The PDK used here is ASAP7 with modified .lib files: the timing, capacitance and power values were changed, while the .lef, .gds and wire RC files are unchanged. All results below are for the modified .lib, and differ from what the original PDK gives.

--- src/rtl/alarm_pkg.sv ---
// rtl/alarm_pkg.sv - shared state type and field widths for the alarm controller
package alarm_pkg;

  localparam int TIME_W     = 7;
  localparam int SNZ_LEFT_W = 9;
  localparam int SNZ_CNT_W  = 3;
  localparam int RING_W     = 7;

  typedef enum logic [1:0] {
    IDLE   = 2'd0,
    RING   = 2'd1,
    SNOOZE = 2'd2
  } alarm_state_t;

endpackage

--- src/rtl/alarm_match.sv ---
// rtl/alarm_match.sv - combinational alarm time compare; ALARM_DAY_MATCH_EN restricts it to the set weekday
module alarm_match
  import alarm_pkg::*;
#(
  parameter int NS = 60
) (
  input  logic              alarm_on,
  input  logic [TIME_W-1:0] tsec,
  input  logic [TIME_W-1:0] tmin,
  input  logic [TIME_W-1:0] thrs,
  input  logic [TIME_W-1:0] tday,
  input  logic [TIME_W-1:0] amin,
  input  logic [TIME_W-1:0] ahrs,
  input  logic [TIME_W-1:0] aday,
  output logic              match
);

  // A minute with fewer than two seconds has no distinct top-of-minute; never fire.
  localparam bit NS_OK = (NS >= 2);

  logic day_ok;

`ifdef ALARM_DAY_MATCH_EN
  assign day_ok = (tday == aday);
`else
  logic unused_day;
  assign unused_day = ^{tday, aday};
  assign day_ok     = 1'b1;
`endif

  // Only second 0 can match, so the alarm fires at most once per minute.
  assign match = NS_OK && alarm_on && (tsec == '0) &&
                 (tmin == amin) && (thrs == ahrs) && day_ok;

endmodule

--- src/rtl/alarm_ctrl.sv ---
// rtl/alarm_ctrl.sv - alarm FSM with ring timeout, limited snooze, dismiss and master enable (option: ALARM_DAY_MATCH_EN)
module alarm_ctrl
  import alarm_pkg::*;
#(
  parameter int NS         = 60,
  parameter int RING_S     = 60,
  parameter int SNOOZE_S   = 300,
  parameter int MAX_SNOOZE = 3
) (
  input  logic                  clk,
  input  logic                  rst_n,
  input  logic [TIME_W-1:0]     tsec,
  input  logic [TIME_W-1:0]     tmin,
  input  logic [TIME_W-1:0]     thrs,
  input  logic [TIME_W-1:0]     tday,
  input  logic [TIME_W-1:0]     amin,
  input  logic [TIME_W-1:0]     ahrs,
  input  logic [TIME_W-1:0]     aday,
  input  logic                  alarm_on,
  input  logic                  snooze_btn,
  input  logic                  dismiss_btn,
  output logic                  buzz,
  output logic                  snoozing,
  output logic [SNZ_LEFT_W-1:0] snooze_left,
  output logic [SNZ_CNT_W-1:0]  snooze_cnt
);

  localparam logic [RING_W-1:0]     RING_LAST = RING_W'(RING_S - 1);
  localparam logic [SNZ_LEFT_W-1:0] SNZ_LOAD  = SNZ_LEFT_W'(SNOOZE_S);
  localparam logic [SNZ_CNT_W-1:0]  SNZ_MAX   = SNZ_CNT_W'(MAX_SNOOZE);

  alarm_state_t          state_q, state_d;
  logic [RING_W-1:0]     ring_ct_q, ring_ct_d;
  logic [SNZ_LEFT_W-1:0] snz_left_q, snz_left_d;
  logic [SNZ_CNT_W-1:0]  snz_cnt_q, snz_cnt_d;
  logic                  buzz_q, snoozing_q;
  logic                  match;

  alarm_match #(
    .NS (NS)
  ) u_match (
    .alarm_on (alarm_on),
    .tsec     (tsec),
    .tmin     (tmin),
    .thrs     (thrs),
    .tday     (tday),
    .amin     (amin),
    .ahrs     (ahrs),
    .aday     (aday),
    .match    (match)
  );

  always_ff @(posedge clk or negedge rst_n) begin
    if (!rst_n) begin
      state_q    <= IDLE;
      ring_ct_q  <= '0;
      snz_left_q <= '0;
      snz_cnt_q  <= '0;
      buzz_q     <= 1'b0;
      snoozing_q <= 1'b0;
    end else begin
      state_q    <= state_d;
      ring_ct_q  <= ring_ct_d;
      snz_left_q <= snz_left_d;
      snz_cnt_q  <= snz_cnt_d;
      // Flags are registered copies of the next state so they align with state_q.
      buzz_q     <= (state_d == RING);
      snoozing_q <= (state_d == SNOOZE);
    end
  end

  always_comb begin
    state_d    = state_q;
    ring_ct_d  = ring_ct_q;
    snz_left_d = snz_left_q;
    snz_cnt_d  = snz_cnt_q;
    case (state_q)
      IDLE: begin
        snz_left_d = '0;
        // Matches are ignored outside IDLE, so an active event never restarts.
        if (match) begin
          state_d   = RING;
          ring_ct_d = '0;
          snz_cnt_d = '0;
        end
      end
      RING: begin
        if (!alarm_on || dismiss_btn) begin
          state_d    = IDLE;
          snz_left_d = '0;
        end else if (snooze_btn && (snz_cnt_q < SNZ_MAX)) begin
          state_d    = SNOOZE;
          snz_left_d = SNZ_LOAD;
          snz_cnt_d  = snz_cnt_q + 1'b1;
        end else if (ring_ct_q == RING_LAST) begin
          state_d    = IDLE;
          snz_left_d = '0;
        end else begin
          ring_ct_d = ring_ct_q + 1'b1;
        end
      end
      SNOOZE: begin
        if (!alarm_on || dismiss_btn) begin
          state_d    = IDLE;
          snz_left_d = '0;
        end else if (snz_left_q == SNZ_LEFT_W'(1)) begin
          state_d    = RING;
          ring_ct_d  = '0;
          snz_left_d = '0;
        end else begin
          snz_left_d = snz_left_q - 1'b1;
        end
      end
      default: begin
        state_d    = IDLE;
        snz_left_d = '0;
      end
    endcase
  end

  assign buzz        = buzz_q;
  assign snoozing    = snoozing_q;
  assign snooze_left = snz_left_q;
  assign snooze_cnt  = snz_cnt_q;

endmodule
--- config.mk ---
export PLATFORM = asap7
export DESIGN_NAME = alarm_ctrl
export DESIGN_NICKNAME = d
export VERILOG_FILES = /design/src/rtl/alarm_pkg.sv /design/src/rtl/alarm_match.sv /design/src/rtl/alarm_ctrl.sv
export SDC_FILE = /design/constraint.sdc
export NUM_CORES = 1
export LEC_CHECK = 0
export ABC_AREA = 1
export BUFFER_PORTS_ARGS = -buffer_cell BUFx2_ASAP7_75t_R
export CAP_MARGIN = 20
export CORE_ASPECT_RATIO = 0.7
export CORE_MARGIN = 1.2
export CORE_UTILIZATION = 25
export CORNER = TC
export CTS_CLUSTER_DIAMETER = 25
export DETAILED_ROUTE_END_ITERATION = 12
export PLACE_DENSITY = 0.44
export SLEW_MARGIN = 20
export SYNTH_ARGS = -nofsm -noshare
export SYNTH_HDL_FRONTEND = slang
export SYNTH_SLANG_ARGS = --single-unit
export TC_NLDM_LIB_FILES = /design/modified/asap7sc7p5t_AO_RVT_TT_nldm_211120.lib /design/modified/asap7sc7p5t_INVBUF_RVT_TT_nldm_220122.lib /design/modified/asap7sc7p5t_OA_RVT_TT_nldm_211120.lib /design/modified/asap7sc7p5t_SIMPLE_RVT_TT_nldm_211120.lib /design/modified/asap7sc7p5t_SEQ_RVT_TT_nldm_220123.lib
--- constraint.sdc ---
# times in ps, capacitances in fF
create_clock -name clk -period 390 [get_ports clk]
set_input_delay 78 -clock clk [delete_from_list [all_inputs] [get_ports clk]]
set_output_delay 78 -clock clk [all_outputs]
set_load 5 [all_outputs]
--- asap7_excerpts/config.mk ---
# Excerpt of asap7/config.mk
# A value set with ?= is a default, which the design's own settings replace.
export DONT_USE_CELLS          = *x1p*_ASAP7* *xp*_ASAP7*
export DONT_USE_CELLS          += SDF* ICG*
export MIN_ROUTING_LAYER       ?= M2
export MIN_CLK_ROUTING_LAYER   ?= M4
export MAX_ROUTING_LAYER       ?= M7
--- asap7_excerpts/tech.lef ---
# Excerpt of asap7/lef/asap7_tech_1x_201209.lef
LAYER M2
  TYPE ROUTING ;
  DIRECTION HORIZONTAL ;
  WIDTH 0.018 ;
  PITCH 0.045 0.036 ;
END M2
LAYER M3
  TYPE ROUTING ;
  DIRECTION VERTICAL ;
  PITCH 0.036 ;
  WIDTH 0.018 ;
END M3
LAYER M4
  TYPE ROUTING ;
  DIRECTION HORIZONTAL ;
  PITCH 0.048 ;
  WIDTH 0.024 ;
END M4
LAYER M5
  TYPE ROUTING ;
  DIRECTION VERTICAL ;
  PITCH 0.048 ;
  WIDTH 0.024 ;
END M5
LAYER M6
  TYPE ROUTING ;
  DIRECTION HORIZONTAL ;
  PITCH 0.064 ;
  WIDTH 0.032 ;
END M6
LAYER M7
  TYPE ROUTING ;
  DIRECTION VERTICAL ;
  PITCH 0.064 ;
  WIDTH 0.032 ;
  TYPE ROUTING ;
  DIRECTION VERTICAL ;
END M7
# Excerpt of asap7/lef/asap7sc7p5t_28_R_1x_220121a.lef
SITE asap7sc7p5t
  CLASS CORE ;
  SIZE 0.054 BY 0.270 ;
END asap7sc7p5t
--- asap7_excerpts/setRC.tcl ---
# Excerpt of asap7/setRC.tcl
# kohm/um and fF/um, for estimates until the routed wires are extracted.
set_layer_rc -layer M2 -resistance 4.62311E-02 -capacitance 1.84542E-01
set_layer_rc -layer M3 -resistance 3.63251E-02 -capacitance 1.53955E-01
set_layer_rc -layer M4 -resistance 2.03083E-02 -capacitance 1.89434E-01
set_layer_rc -layer M5 -resistance 1.93005E-02 -capacitance 1.71593E-01
set_layer_rc -layer M6 -resistance 1.18619E-02 -capacitance 1.76146E-01
set_layer_rc -layer M7 -resistance 1.25311E-02 -capacitance 1.47030E-01
set_wire_rc -signal -resistance 3.23151E-02 -capacitance 1.73323E-01
set_wire_rc -clock -resistance 5.13971E-02 -capacitance 1.44549E-01
--- asap7_excerpts/modified/cells.lib ---
/* Modified .lib (not the original ASAP7 values) */
/* An excerpt, not the whole library; the values are the modified ones that the flow read. It holds,
   for a selection of cell families, the type with the most total area after synthesis of the first
   run. It also covers part of the worst setup path after layout of the first run. Some of that
   path's arcs have their delay table, with only the index points near the path's slews and loads.
   The other tables are samples, cut to their first index points. Units and nominal conditions, the
   same in each file, are given once. Everything else is left out. */
/* /design/modified/asap7sc7p5t_AO_RVT_TT_nldm_211120.lib (modified) */
library (asap7sc7p5t_AO_RVT_TT_nldm_211120) {
  delay_model : table_lookup;
  capacitive_load_unit (1,ff);
  leakage_power_unit : "1pW";
  time_unit : "1ps";
  voltage_unit : "1V";
  nom_voltage : 0.7;
  lu_table_template (delay_template_7x7_x1) {
    variable_1 : input_net_transition;
    variable_2 : total_output_net_capacitance;
  }
  cell (AO21x1_ASAP7_75t_R) {
    area : 0.08748;
    leakage_power () {
      value : 212.333;
    }
    pin (Y) {
      direction : output;
      function : "(A1 * A2) + (B)";
      timing () {
        related_pin : "A1";
        timing_sense : positive_unate;
        timing_type : combinational;
        cell_rise (delay_template_7x7_x1) {
          index_1 ("5, 10");
          index_2 ("0.72, 1.44, 2.88");
          values ( \
            "15.1456, 18.1183, 23.5201", \
            "16.152, 19.1233, 24.52" \
          );
        }
      }
    }
    pin (A1) {
      direction : input;
      capacitance : 0.43926;
    }
    pin (A2) {
      direction : input;
      capacitance : 0.450316;
    }
    pin (B) {
      direction : input;
      capacitance : 0.450882;
    }
  }
}
/* /design/modified/asap7sc7p5t_INVBUF_RVT_TT_nldm_220122.lib (modified) */
library (asap7sc7p5t_INVBUF_RVT_TT_nldm_211120) {
  lu_table_template (delay_template_7x7_x1) {
    variable_1 : input_net_transition;
    variable_2 : total_output_net_capacitance;
  }
  cell (BUFx2_ASAP7_75t_R) {
    area : 0.0729;
    leakage_power () {
      value : 197.818;
    }
    pin (Y) {
      direction : output;
      function : "A";
      timing () {
        related_pin : "A";
        timing_sense : positive_unate;
        timing_type : combinational;
        cell_rise (delay_template_7x7_x1) {
          index_1 ("40, 80, 160");
          index_2 ("2.88, 5.76");
          values ( \
            "42.5248, 50.8584", \
            "52.7286, 61.1226", \
            "66.4036, 74.935" \
          );
        }
      }
    }
    pin (A) {
      direction : input;
      capacitance : 0.373995;
    }
  }
  cell (INVx1_ASAP7_75t_R) {
    area : 0.04374;
    leakage_power () {
      value : 65.4833;
    }
    pin (Y) {
      direction : output;
      function : "!A";
    }
    pin (A) {
      direction : input;
      capacitance : 0.446348;
    }
  }
  cell (INVx2_ASAP7_75t_R) {
    area : 0.05832;
    pin (Y) {
      direction : output;
      function : "!A";
      timing () {
        related_pin : "A";
        timing_sense : negative_unate;
        timing_type : combinational;
        cell_rise (delay_template_7x7_x1) {
          index_1 ("20, 40, 80, 160");
          index_2 ("2.88, 5.76, 11.52");
          values ( \
            "19.1168, 26.8068, 41.4256", \
            "25.9077, 35.8764, 51.0843", \
            "35.143, 49.1494, 69.491", \
            "47.7112, 67.4193, 95.5657" \
          );
        }
      }
    }
    pin (A) {
      direction : input;
      capacitance : 0.858823;
    }
  }
}
/* /design/modified/asap7sc7p5t_OA_RVT_TT_nldm_211120.lib (modified) */
library (asap7sc7p5t_OA_RVT_TT_nldm_211120) {
  lu_table_template (delay_template_7x7_x1) {
    variable_1 : input_net_transition;
    variable_2 : total_output_net_capacitance;
  }
  power_lut_template (power_template_7x7_x1) {
    variable_1 : input_transition_time;
    variable_2 : total_output_net_capacitance;
  }
  cell (OAI21x1_ASAP7_75t_R) {
    area : 0.11664;
    leakage_power () {
      value : 180.71;
    }
    pin (Y) {
      direction : output;
      function : "(!A1 * !A2) + (!B)";
      timing () {
        related_pin : "A1";
        timing_sense : negative_unate;
        timing_type : combinational;
        cell_rise (delay_template_7x7_x1) {
          index_1 ("5, 10");
          index_2 ("0.72, 1.44, 2.88");
          values ( \
            "10.125, 12.9178, 18.4605", \
            "11.6116, 14.4325, 20.0101" \
          );
        }
      }
      internal_power () {
        related_pin : "B";
        when : "(!A1 * A2)";
        rise_power (power_template_7x7_x1) {
          index_1 ("5, 10, 20");
          index_2 ("0.72, 1.44, 2.88");
          values ( \
            "0.275413, 0.278371, 0.283124", \
            "0.267391, 0.272748, 0.274695", \
            "0.263904, 0.26547, 0.271646" \
          );
        }
      }
    }
    pin (A1) {
      direction : input;
      capacitance : 0.912168;
    }
    pin (A2) {
      direction : input;
      capacitance : 0.781048;
    }
    pin (B) {
      direction : input;
      capacitance : 1.02557;
    }
  }
}
/* /design/modified/asap7sc7p5t_SIMPLE_RVT_TT_nldm_211120.lib (modified) */
library (asap7sc7p5t_SIMPLE_RVT_TT_nldm_211120) {
  lu_table_template (delay_template_7x7_x1) {
    variable_1 : input_net_transition;
    variable_2 : total_output_net_capacitance;
  }
  power_lut_template (power_template_7x7_x1) {
    variable_1 : input_transition_time;
    variable_2 : total_output_net_capacitance;
  }
  cell (AND2x2_ASAP7_75t_R) {
    area : 0.08748;
    leakage_power () {
      value : 178.245;
    }
    pin (Y) {
      direction : output;
      function : "(A * B)";
      timing () {
        related_pin : "A";
        timing_sense : positive_unate;
        timing_type : combinational;
        cell_rise (delay_template_7x7_x1) {
          index_1 ("5, 10");
          index_2 ("1.44, 2.88");
          values ( \
            "17.6594, 20.9158", \
            "18.7602, 22.0068" \
          );
        }
      }
    }
    pin (A) {
      direction : input;
      capacitance : 0.454326;
    }
    pin (B) {
      direction : input;
      capacitance : 0.494743;
    }
  }
  cell (NAND2x1_ASAP7_75t_R) {
    area : 0.08748;
    leakage_power () {
      value : 144.152;
    }
    pin (Y) {
      direction : output;
      function : "(!A) + (!B)";
      timing () {
        related_pin : "A";
        timing_sense : negative_unate;
        timing_type : combinational;
        cell_rise (delay_template_7x7_x1) {
          index_1 ("5, 10, 20");
          index_2 ("0.72, 1.44, 2.88");
          values ( \
            "14.3204, 18.411, 26.3895", \
            "16.6876, 20.9125, 28.8644", \
            "21.736, 25.8812, 33.9316" \
          );
        }
      }
    }
    pin (A) {
      direction : input;
      capacitance : 0.881263;
    }
    pin (B) {
      direction : input;
      capacitance : 0.881395;
    }
  }
  cell (NOR2x1_ASAP7_75t_R) {
    area : 0.08748;
    leakage_power () {
      value : 127.197;
    }
    pin (Y) {
      direction : output;
      function : "(!A * !B)";
      timing () {
        related_pin : "A";
        timing_sense : negative_unate;
        timing_type : combinational;
        cell_rise (delay_template_7x7_x1) {
          index_1 ("5, 10, 20");
          index_2 ("0.72, 1.44");
          values ( \
            "10.0658, 13.1087", \
            "11.6966, 14.7635", \
            "14.2857, 17.6984" \
          );
        }
      }
      internal_power () {
        related_pin : "B";
        rise_power (power_template_7x7_x1) {
          index_1 ("5, 10, 20");
          index_2 ("0.72, 1.44");
          values ( \
            "0.171061, 0.174413", \
            "0.165637, 0.170796", \
            "0.161914, 0.164662" \
          );
        }
      }
    }
    pin (A) {
      direction : input;
      capacitance : 1.04141;
    }
    pin (B) {
      direction : input;
      capacitance : 1.05787;
    }
  }
  cell (TIEHIx1_ASAP7_75t_R) {
    area : 0.04374;
    leakage_power () {
      value : 1.04343;
    }
    pin (H) {
      direction : output;
      function : "1";
    }
  }
  cell (XOR2x2_ASAP7_75t_R) {
    area : 0.16038;
    leakage_power () {
      value : 469.018;
    }
    pin (Y) {
      direction : output;
      function : "(A * !B) + (!A * B)";
      timing () {
        related_pin : "A";
        timing_sense : positive_unate;
        timing_type : combinational;
        when : "!B";
        cell_rise (delay_template_7x7_x1) {
          index_1 ("5, 10, 20");
          index_2 ("1.44, 2.88");
          values ( \
            "30.0125, 35.1025", \
            "31.5842, 36.6707", \
            "34.4984, 39.5612" \
          );
        }
      }
    }
    pin (A) {
      direction : input;
      capacitance : 0.95767;
    }
    pin (B) {
      direction : input;
      capacitance : 1.01091;
    }
  }
}
/* /design/modified/asap7sc7p5t_SEQ_RVT_TT_nldm_220123.lib (modified) */
library (asap7sc7p5t_SEQ_RVT_TT_nldm_220123) {
  lu_table_template (delay_template_7x7) {
    variable_1 : input_net_transition;
    variable_2 : total_output_net_capacitance;
  }
  power_lut_template (passive_power_template_7x1) {
    variable_1 : input_transition_time;
  }
  cell (DFFASRHQNx1_ASAP7_75t_R) {
    area : 0.37908;
    leakage_power () {
      value : 389.549;
    }
    pin (QN) {
      direction : output;
      function : "IQN";
      timing () {
        related_pin : "CLK";
        timing_sense : non_unate;
        timing_type : rising_edge;
        cell_fall (delay_template_7x7) {
          index_1 ("20, 40");
          index_2 ("2.88, 5.76");
          values ( \
            "114.967, 136.323", \
            "123.979, 145.341" \
          );
        }
      }
    }
    pin (CLK) {
      direction : input;
      capacitance : 0.430496;
      internal_power () {
        when : "(!D * !RESETN * !SETN * !QN)";
        rise_power (passive_power_template_7x1) {
          index_1 ("5, 10, 20");
          values ( \
            "0.213611, 0.211286, 0.207382" \
          );
        }
      }
    }
    pin (D) {
      direction : input;
      capacitance : 0.522361;
    }
    pin (RESETN) {
      direction : input;
      capacitance : 0.688005;
    }
    pin (SETN) {
      direction : input;
      capacitance : 1.00389;
    }
    ff (IQN,IQNN) {
      clear : "!SETN";
      clocked_on : "CLK";
      next_state : "!D";
      preset : "!RESETN";
    }
  }
}
(results with the modified .lib)
## Word-level counts from Yosys, hierarchy flattened

Index checks and enable logic that the tools add are counted.

| storage, ports and cells | value |
|---|---|
| input port bits | 54 |
| output and inout bits | 14 |
| register bits | 23 |
| logic and storage cells | 62 |

| operators by class | value |
|---|---|
| add/sub/neg operators | 3 |
| mux-type cells | 24 |
| $lt $le $gt $ge | 1 |
| equality and inequality tests | 16 |
| reduce and logical (&&, ||, !) cells | 12 |

Operators with widths:

| kind | count |
|---|---|
| 9-bit two-way mux | 5 |
| 7-bit two-way mux | 6 |
| 7-bit one-hot mux with 3 select lines | 1 |
| 9-bit one-hot mux with 2 select lines | 1 |
| 7-bit == test | 2 |
| 2-bit two-way mux | 6 |
| 2-bit inequality test (second input constant) | 6 |
| 9-bit by 1-bit == test with 1-bit output (second input constant) | 1 |
| 3-bit two-way mux | 3 |
| 9-bit by 1-bit subtractor with 9-bit output (second input constant) | 1 |
| 7-bit by 1-bit adder with 7-bit output (second input constant) | 1 |
| 7-bit by 6-bit == test with 1-bit output (second input constant) | 1 |
| 7-bit zero test | 1 |
| 7-bit AND reduction | 1 |
| 2-bit one-hot mux with 3 select lines | 1 |
| 3-bit one-hot mux with 2 select lines | 1 |
| 2-bit by 1-bit == test with 1-bit output (second input constant) | 2 |
| 2-bit == test (second input constant) | 2 |
| 1-bit logical AND | 4 |
| 4-bit inequality test (second input constant) | 1 |
| 4-bit AND reduction | 1 |
| 3-bit by 1-bit adder with 3-bit output (second input constant) | 1 |
| 3-bit by 2-bit less-than comparator with 1-bit output (second input constant) | 1 |
| 3-bit nonzero test | 1 |
| 5 further kinds | 5 |

## Longest topological paths before layout

Gate-level depths: netlist of the first run.

| logic depth | value |
|---|---|
| depth in word-level cells | 7 |
| mapped depth | 9 |
| mapped depth without buffers | 8 |

## By module

A second synthesis of the first run with hierarchy kept.

| unflattened totals | value |
|---|---|
| cells, all modules | 190 |
| area total of the unflattened synthesis | 23.970 um^2 |

By module, submodules not included:

| module | cells an instance | seq. area each (um^2) | area an instance (um^2) | instances |
|---|---|---|---|---|
| alarm_ctrl | 145 | 7.961 | 19.435 | 1 |
| alarm_match | 45 | 0.000 | 4.534 | 1 |

## Worst setup path after synthesis of the first run

Ideal clock, no wire load.

| timing path | value |
|---|---|
| kind | register to register |
| from | reg, netlist name snoozing |
| to | reg ring_ct_q[3] |
| buffers on the path | 1 |
| arrival | 339.0 ps |
| setup time | 45.2 ps |
| stages on the path, launching flop included | 10 |
| required time | 344.8 ps |
| period minus slack after synthesis | 384.2 ps |
| path slack | 5.8 ps |
| cell sequence | DFFASRHQNx1 > INVx6 > NOR2x2 > NAND2x2 > AOI211x1 > INVx3 > OAI21x1 > AO21x1 > BUFx12f > OAI21x1 |

RTL lines:

| element | line | RTL |
|---|---|---|
| end signal: assignment | alarm_ctrl.sv:63 | `ring_ct_q <= ring_ct_d;` |
| end: declaration | alarm_ctrl.sv:33 | `logic [RING_W-1:0] ring_ct_q, ring_ct_d;` |

## Cells and area after synthesis of the first run, for the excerpt's cell types

Instances and area:

| cell | count | area of all instances (um^2) |
|---|---|---|
| DFFASRHQNx1 | 21 | 7.961 |
| OAI21x1 | 20 | 2.333 |
| NOR2x1 | 21 | 1.837 |
| AND2x2 | 18 | 1.575 |
| XOR2x2 | 9 | 1.443 |
| AO21x1 | 16 | 1.400 |
| INVx1 | 29 | 1.268 |
| NAND2x1 | 7 | 0.612 |
| BUFx2 | 6 | 0.437 |
| INVx2 | 1 | 0.058 |
| TIEHIx1 | 1 | 0.044 |
| types not in the excerpt (17) | 40 | 4.811 |
| all cells | 189 | 23.780 |

## Worst setup path after layout of the first run, arc by arc

Extracted parasitics: loads include the wires, and delays are computed at the effective capacitance, not at the whole load.

| launch | value |
|---|---|
| kind | register to output |
| clock arrival at the launching flip-flop | 70.9 ps |

Arc by arc:

| cell | timing arc | edges | input wire delay (ps) | slew at the input (ps) | fanout | load (fF) | cell delay (ps) | arrival at the output (ps) |
|---|---|---|---|---|---|---|---|---|
| DFFASRHQNx1 | CLK to QN | rise to fall | 0.0 | 28.3 | 3 | 3.68 | 124.5 | 195.5 |
| INVx2 | A to Y | fall to rise | 0.1 | 70.7 | 4 | 3.36 | 35.0 | 230.6 |
| BUFx2 | A to Y | rise to rise | 0.5 | 41.7 | 1 | 5.19 | 49.4 | 280.5 |

| end of the path | value |
|---|---|
| arrival | 280.9 ps |
| required time | 312.0 ps |
| path slack | 31.1 ps |

(results with the modified .lib)
==> results of run 1 <==
-- worst paths after layout --
check / start / end / slack [ps] / cells after the start
hold / removal: rst_n / snooze_left[0]$_DFFE_PN0P_ / 2 / 1
min in group clk: dismiss_btn / snooze_left[1]$_DFFE_PN0P_ / 53 / 4
max in group asynchronous: rst_n / state_q[0]$_DFF_PN0_ / 350 / 1
setup reg to reg: snoozing$_DFF_PN0_ / ring_ct_q[2]$_DFFE_PN0P_ / 49 / 8
setup / recovery: state_q[0]$_DFF_PN0_ / buzz / 31 / 2
hold reg to reg: ring_ct_q[4]$_DFFE_PN0P_ / ring_ct_q[4]$_DFFE_PN0P_ / 77 / 1
-- worst reg2reg max path: stages (launching register included) --
cell,delay (ps)
DFFASRHQNx1,126
INVx6,26
NOR2x2,23
NAND2x2,29
AOI211x1,18
INVx3,15
OAI21x1,13
AO21x1,44
OAI21x1,21
-- sequential cells by signal, summed over array words and instances (netlist names) --
signal and count:
snoozing 1, snooze_left 9, ring_ct_q 7, state_q 1
snooze_cnt 3
-- routing by layer --
layer,part of all wire (%),track usage (%)
M2,45,11.0
M3,37,6.24
M4,9.8,2.77
M5,7.5,2.02
M6,0,0
M7,0,0
-- power by group --
part / leakage (uW) / switching, uW / internal, uW
logic: 0.0320 / 8.69 / 7.72
registers: 0.00488 / 0.000529 / 34.7
clock network: 0.000668 / 18.6 / 10.9
total: 0.0375 / 27.3 / 53.3
-- synth_stat cells, types with 2 or more instances --
library cell	instances	area, sq um
BUFx2	6	0.437
NAND2x1	7	0.612
AOI211x1	3	0.525
DFFASRHQNx1	21	7.96
OA21x2	5	0.510
AND2x2	18	1.57
AND3x1	13	1.14
OAI21x1	20	2.33
XOR2x2	9	1.44
AO21x1	16	1.40
INVx1	29	1.27
OAI22x1	3	0.437
AO22x1	2	0.262
NOR2x1	21	1.84
AOI22x1	2	0.292
AOI21x1	2	0.233
-- through the flow --
stage	instance area (sq um)	std cells	util [%]	hold WS, ps	setup slack (ps)
floorplan	24.7	209	-	44.4	5.77
global placement	29.8	315	32.8	80.5	40.8
detailed placement	29.8	315	32.8	80.7	41.5
CTS	30.2	319	33.2	2.68	25.6
global route	30.2	319	33.2	2.66	20.7
finish	30.2	319	33.2	2.42	31.1
-- layout make-up --
type                    count  area share (%)
multi-input cells         128            44.9
flip-flops and latches     21            26.4
repair buffers             55            13.8
well taps                  58            5.60
inverters                  32            5.02
tie cells                  21            3.04
clock buffers               4            1.30
-- logic make-up (layout without fill, tap and decap cells) --
group	count (synthesis)	after routing	synth area share [%]
flops	21	21	33.5
xor+xnor	10	10	6.74
other cells	1	21	0.184
compound gates	55	55	26.2
buf+inv	39	91	9.32
simple gates	63	63	24.1
==> reports/results.ini, run 1 <==
[outcome]
status = completed

[critical_path]
timing.critical_path.buf_inv = 2
crit_arrival_ps = 281
worstSetupPathType = flop to primary output
slowest_delay_ps = 125
crit_chain = INVx2, BUFx2
cp_top_family = flip-flops
crit_required_ps = 312
endpoint_kind = primary output
start_kind = flop
cp_slowest_cell = DFFASRHQNx1
path_max_fanout = 4

[yosys]
synth_cells = 189
synth_seq_area_share_pct = 33.5
synth-seq-cells = 21
yosys_warnings = 1
async_flop_share_pct = 100
synth_flop_cell = DFFASRHQNx1
ys_types = 28
syn_area_sq_um = 23.8
avgSynthCellArea_sq_um = 0.126

[finish]
multiInputGateArea_sq_um = 13.6
layout_commonest_cell = BUFx2
fillCellCount = 456
final-seq-area_sq_um = 7.96
area_delta_synth_final_pct = 27.0
diodes = 0
mostFrequentLayoutCells = BUFx2, INVx1, NOR2x1, DFFASRHQNx1, TIEHIx1
drive_gt1_share_pct = 37.5
nets = 316

[sta]
fin_tns_setup_ps = 0
rsz0062_at_grt = false
finClkSkew_ps = 4.63
setup_viol = 0
fin_crit_sh_pct = 92.0
max_slew_margin_pct = 59.1
hold_viol_final = 0
final_max_slew_viol_count = 0
max_freq_mhz = 2790
min_period_ps = 359
tightest_slew_ps = 131

[routing]
dr.pass1.iters = 2
wl_m4_um = 50
wl_per_cell_um = 1.60
wl_um = 510
avgViaCountPerCell = 5.55
drc = 0
wl_m3_um = 190
vias = 1772
drtIter0Drc = 22
antenna_left = 0
wl_m2_um = 231

[power]
max-vdd-ir-drop_uv = 928
p_leak_uw = 0.0375
p_per_area_nw_per_um2 = 2670
finalPower_uw = 80.6

[floorplanning]
rows = 29
core_area_sq_um = 90.9
pin_count = 68
fp.dieH_um = 10.6
die_w_um = 14.1
die-area_sq_um = 148
start_util_pct = 26.2

[clock_network]
cts_max_level = 1
cts_setup_buffers = 0
path_clk_slew_ps = 32
cts_buffers = 3
clockRootBuffer = BUFx4
worstSkewPairLatency_ps = 73
cts_tree = done
cts_sinks = 21
hold_buffers = 0
clockBufferDepth = 2
ctsResizeCount = 0

[global_route]
track_usage_pct = 4.42
grt_pass1_vias = 1695
grt_pass1_wl_um = 817
grt.overflow.total = 0
grt_max_degree = 22

[placed_design]
gp_congestion = 0.508
place_hpwl_um = 425
portBuffers = 53

[hold_path]
hp-class = input port to asynchronous set/reset pin

[flow_run]
cap_violations = 0

Note: power is estimated with default switching activity, not from simulation.
==> run 2, diff against run 1 <==
CORE_UTILIZATION = 51   (was 25)
PLACE_DENSITY = 0.79   (was 0.44)
(results with the modified .lib)
==> run 2 against run 1 <==
Global-route usage rose by 2.6 points. Critical endpoint unchanged. Largest cell class unchanged. Die area fell by 42%. Via count rose by 5.8%. Clock skew rose by 2.0 ps. Non-clock buffer count did not move. Register-to-register slack got worse by 9 ps.
==> reports/results.ini, run 2 (synthesis gave the netlist of run 1 again) <==
[sta]
final_max_slew_viol_count = 0
min_period_ps = 354
fin_tns_setup_ps = 0
setup_viol = 0
tightest_slew_ps = 121
fin_ws_ps = 35.7
finClkSkew_ps = 6.58
fin_hold_ws_ps = 1.04
rsz0062_at_grt = false
max_slew_margin_pct = 62.2
fin_crit_sh_pct = 90.9
hold_viol_final = 0
max_freq_mhz = 2820

[routing]
dr.pass1.iters = 2
vias = 1874
drc = 0
wl_um = 466
wl_per_cell_um = 1.55
avgViaCountPerCell = 6.23
drtIter0Drc = 41
antenna_left = 0

[finish]
area_delta_synth_final_pct = 24.4
layout_commonest_cell = BUFx2
largest_reg_flops = 9
drive_gt1_share_pct = 37.5
mostFrequentLayoutCells = BUFx2, INVx1, NOR2x1, DFFASRHQNx1, TIEHIx1
nets = 316
diodes = 0

[floorplanning]
die-area_sq_um = 85.7
die_w_um = 10.6
start_util_pct = 54.4
core_area_sq_um = 43.7
pin_count = 68
rows = 20
fp.dieH_um = 8.11

[power]
p_per_area_nw_per_um2 = 2570
max-vdd-ir-drop_uv = 1230
p_leak_uw = 0.0373

[global_route]
track_usage_pct = 7.06
grt_pass1_wl_um = 794
grt.overflow.total = 0
grt_max_degree = 22
grt_pass1_vias = 1851

[critical_path]
crit_required_ps = 312
r2r_start = snoozing$_DFF_PN0_
endpoint_kind = primary output
worstSetupPathType = flop to primary output
start_kind = flop
crit_start = state_q[0]$_DFF_PN0_
path_max_fanout = 4
crit_arrival_ps = 276

[placed_design]
portBuffers = 53
gp_congestion = 0.546
dp_slack_ps = 43.5
place_hpwl_um = 404

[outcome]
status = completed

[clock_network]
ctsResizeCount = 0
clockBufferDepth = 2
path_clk_slew_ps = 48
cts_tree = done
cts_buffers = 3
cts_sinks = 21
cts_setup_buffers = 0
worstSkewPairLatency_ps = 64
hold_buffers = 0
clockRootBuffer = BUFx2
cts_max_level = 1

[flow_run]
cap_violations = 0

[hold_path]
hp-class = input port to asynchronous set/reset pin

run 2: cell types whose count changed in the layout (fill, tap and decap cells not counted):
cell | before | now
BUFx2 | 53 | 56
BUFx4 | 3 | 0
run 2: routing by layer:
layer | track usage, % | part of all wire (%) | wire length, um
M2 | 15.2 | 37 | 172
M7 | 0 | 0 | 0
M4 | 4.44 | 14 | 66
M5 | 3.04 | 6.9 | 32
M6 | 0 | 0 | 0
M3 | 12.4 | 42 | 195
run 2: worst max-delay path, cell delays in order, from the launching register on:
cell,delay [ps]
DFFASRHQNx1,131
INVx2,34
BUFx2,49
run 2: per-stage QoR:
stage	power [uW]	area, sq um	utilization [%]	std cells
2_1_floorplan	44.6	24.7	-	209
3_3_place_gp	52.1	29.3	66.9	297
3_5_place_dp	52.4	29.3	66.9	297
4_1_cts	76.4	29.6	67.6	301
5_1_grt	79.3	29.6	67.6	301
6_report	75.9	29.6	67.6	301
run 2: report_power, final:
part / internal (uW) / switching (uW) / leakage [uW]
registers: 34.6 / 0.000527 / 0.00488
clock network: 7.17 / 17.8 / 0.000445
logic: 7.72 / 8.60 / 0.0320
total: 49.4 / 26.4 / 0.0373
run 2: cell type report:
| cell class | count | area [sq um] |
|---|---|---|
| sequential | 21 | 7.96 |
| clock buffer | 4 | 0.306 |
| tie | 21 | 0.919 |
| multi-input combinational | 128 | 13.6 |
| fill | 254 | 14.2 |
| tap | 40 | 1.17 |
| inverter | 32 | 1.52 |
| timing repair buffer | 55 | 4.16 |
run 2: path summary, 6_finish.rpt:
kind                            slack [ps]  cells after the start                    endpoint
worst min-delay path                     1                      1  snooze_left[3]$_DFFE_PN0P_
max in group asynchronous              347                      1  snooze_left[4]$_DFFE_PN0P_
worst max register to register          40                      8    ring_ct_q[1]$_DFFE_PN0P_
worst min register to register          76                      1    ring_ct_q[3]$_DFFE_PN0P_
worst max-delay path                    36                      2                        buzz
min in group clk                        54                      4  snooze_left[1]$_DFFE_PN0P_
==> run 3, diff against run 2 <==
CORE_MARGIN = 1.5   (was 1.2)
CORE_UTILIZATION = 46   (was 51)
PLACE_DENSITY = 0.75   (was 0.79)
clock period = 290 ps   (was 390 ps; I/O delays follow)
(results with the modified .lib)
==> run 3 against run 2 <==
The flow now finishes with violations (negative setup slack). Utilization grew 8.9 points. Largest cell class unchanged. Critical path type is now flop to flop. Sequential power grew 34%. Final cell count grew 12%. Largest power group unchanged. Clock skew grew 0.38 ps. First-iteration DRC count shrank 49%.
==> reports/results.ini, run 3 (synthesis gave the netlist of run 1 again) <==
[sta]
fin_crit_sh_pct = 112
max_slew_margin_pct = 62.7
fin_hold_ws_ps = 1.85
fin_tns_setup_ps = -604
setup_viol = 31
fin_ws_ps = -35.9
max_freq_mhz = 3070
rsz0062_at_grt = true
final_max_slew_viol_count = 0
hold_viol_final = 0
tightest_slew_ps = 119
finClkSkew_ps = 6.97
min_period_ps = 326

[routing]
avgViaCountPerCell = 5.94
drc = 0
antenna_left = 0
vias = 2003
dr.pass1.iters = 3
drtIter0Drc = 21
wl_per_cell_um = 1.69
wl_um = 571

[floorplanning]
rows = 21
die_w_um = 11.6
start_util_pct = 49.2
pin_count = 68
die-area_sq_um = 105
fp.dieH_um = 9.02
core_area_sq_um = 48.4

[power]
p_per_area_nw_per_um2 = 2770
clockPowerShare_pct = 33.0
power_frac_seq_pct = 45.3
cellInternalPower_uw = 66.6
p_sw_share_pct = 35.1
max-vdd-ir-drop_uv = 1340
p_leak_uw = 0.0689
combPwrFrac_pct = 21.7
p_sw_uw = 36.0

[global_route]
grt_pass1_wl_um = 888
track_usage_pct = 6.55
grt_pass1_vias = 1917
grt.overflow.total = 0
grt_max_degree = 22

[critical_path]
crit_chain = INVx6, NOR2x2, NAND2x2, AOI211x1, INVx3, OAI21x1, AO21x2, OAI21x1
path_max_fanout = 8
endpoint_kind = flop
cp_slowest_cell = DFFASRHQNx1
start_kind = flop
worstSetupPathType = flop to flop
cp_common_cell = OAI21x1
crit_arrival_ps = 364
slowest_delay_ps = 130
cp_top_family = flip-flops
timing.critical_path.buf_inv = 2
crit_required_ps = 328

[finish]
layout_commonest_cell = BUFx2
diodes = 0
nets = 350
drive_gt1_share_pct = 50.8
fin_cells = 337
fillCellCount = 210
mostFrequentLayoutCells = BUFx2, BUFx6f, NOR2x1, DFFASRHQNx1, TIEHIx1
largest_reg_flops = 9
area_delta_synth_final_pct = 55.6

[hold_path]
hp-class = input port to asynchronous set/reset pin

[placed_design]
gp_congestion = 0.506
placedCellCount = 316
place_hpwl_um = 434
portBuffers = 53

[outcome]
status = finished, violations left
violations = negative setup slack

[clock_network]
clockRootBuffer = BUFx2
worstSkewPairLatency_ps = 66
cts_buffers = 3
clockBufferDepth = 2
cts_max_level = 1
path_clk_slew_ps = 48
cts_tree = done
cts_sinks = 21

[flow_run]
cap_violations = 0

-- run 3: changes by cell type in the layout (fill, tap and decap cells not counted), sizes merged --
cell and delta:
BUF +34
-- run 3: layout make-up --
cell class,count,area (sq um),area share (%)
Tap cell,42,1.22,3.31
Timing Repair Buffer,89,10.9,29.4
Clock buffer,4,0.306,0.827
Sequential cell,21,7.96,21.5
Tie cell,21,0.919,2.48
Multi-Input combinational cell,128,13.8,37.3
Inverter,32,1.91,5.16
-- run 3: layer usage --
layer | track usage [%] | vias up | routed length [um]
M1 | - | 802 | -
M2 | 14.0 | 1029 | 198
M3 | 11.8 | 140 | 264
M4 | 3.95 | 32 | 74
M5 | 2.58 | 0 | 33
M6 | 0 | 0 | 0
M7 | 0 | - | 0
-- run 3: path summary, 6_finish.rpt --
check / startpoint / to / cells past startpoint / slack, ps
hold reg to reg: ring_ct_q[5]$_DFFE_PN0P_ / ring_ct_q[5]$_DFFE_PN0P_ / 1 / 78
max in group asynchronous: rst_n / snooze_left[6]$_DFFE_PN0P_ / 2 / 248
min in group clk: snooze_btn / snooze_left[2]$_DFFE_PN0P_ / 4 / 49
setup / recovery: snoozing$_DFF_PN0_ / ring_ct_q[2]$_DFFE_PN0P_ / 8 / -36
setup reg to reg: snoozing$_DFF_PN0_ / ring_ct_q[2]$_DFFE_PN0P_ / 8 / -36
hold / removal: rst_n / snooze_left[0]$_DFFE_PN0P_ / 2 / 2
-- run 3: what timing repair did --
action | 4_1_cts | 5_1_grt
cloned | 0 | 0
setup buffers | 11 | 5
endpoints found under the hold margin | 21 | 0
gates resized for setup | 60 | 16
pin swaps | 2 | 3
hold buffers | 1 | 0
endpoints found under the setup margin | 30 | 34
-- run 3: power groups by stage --
stage | clock network (uW) | logic [uW] | registers, uW
finish | 33.8 | 22.3 | 46.5
global route | 37.1 | 23.6 | 46.5
CTS | 33.9 | 22.3 | 46.5
detailed placement | 0 | 22.1 | 48.4
global placement | 0 | 21.7 | 48.4
floorplan | 0 | 11.5 | 48.4
-- run 3: through the flow --
step                util [%]  setup WS (ps)  power, uW  area (sq um)
floorplan                  -          -89.8       59.9          24.7
finish                  76.5          -35.9        103          37.0
CTS                     73.7          -33.0        103          35.7
global route            76.5          -48.6        107          37.0
detailed placement      65.8          -38.2       70.4          31.8
global placement        65.8          -38.3       70.1          31.8
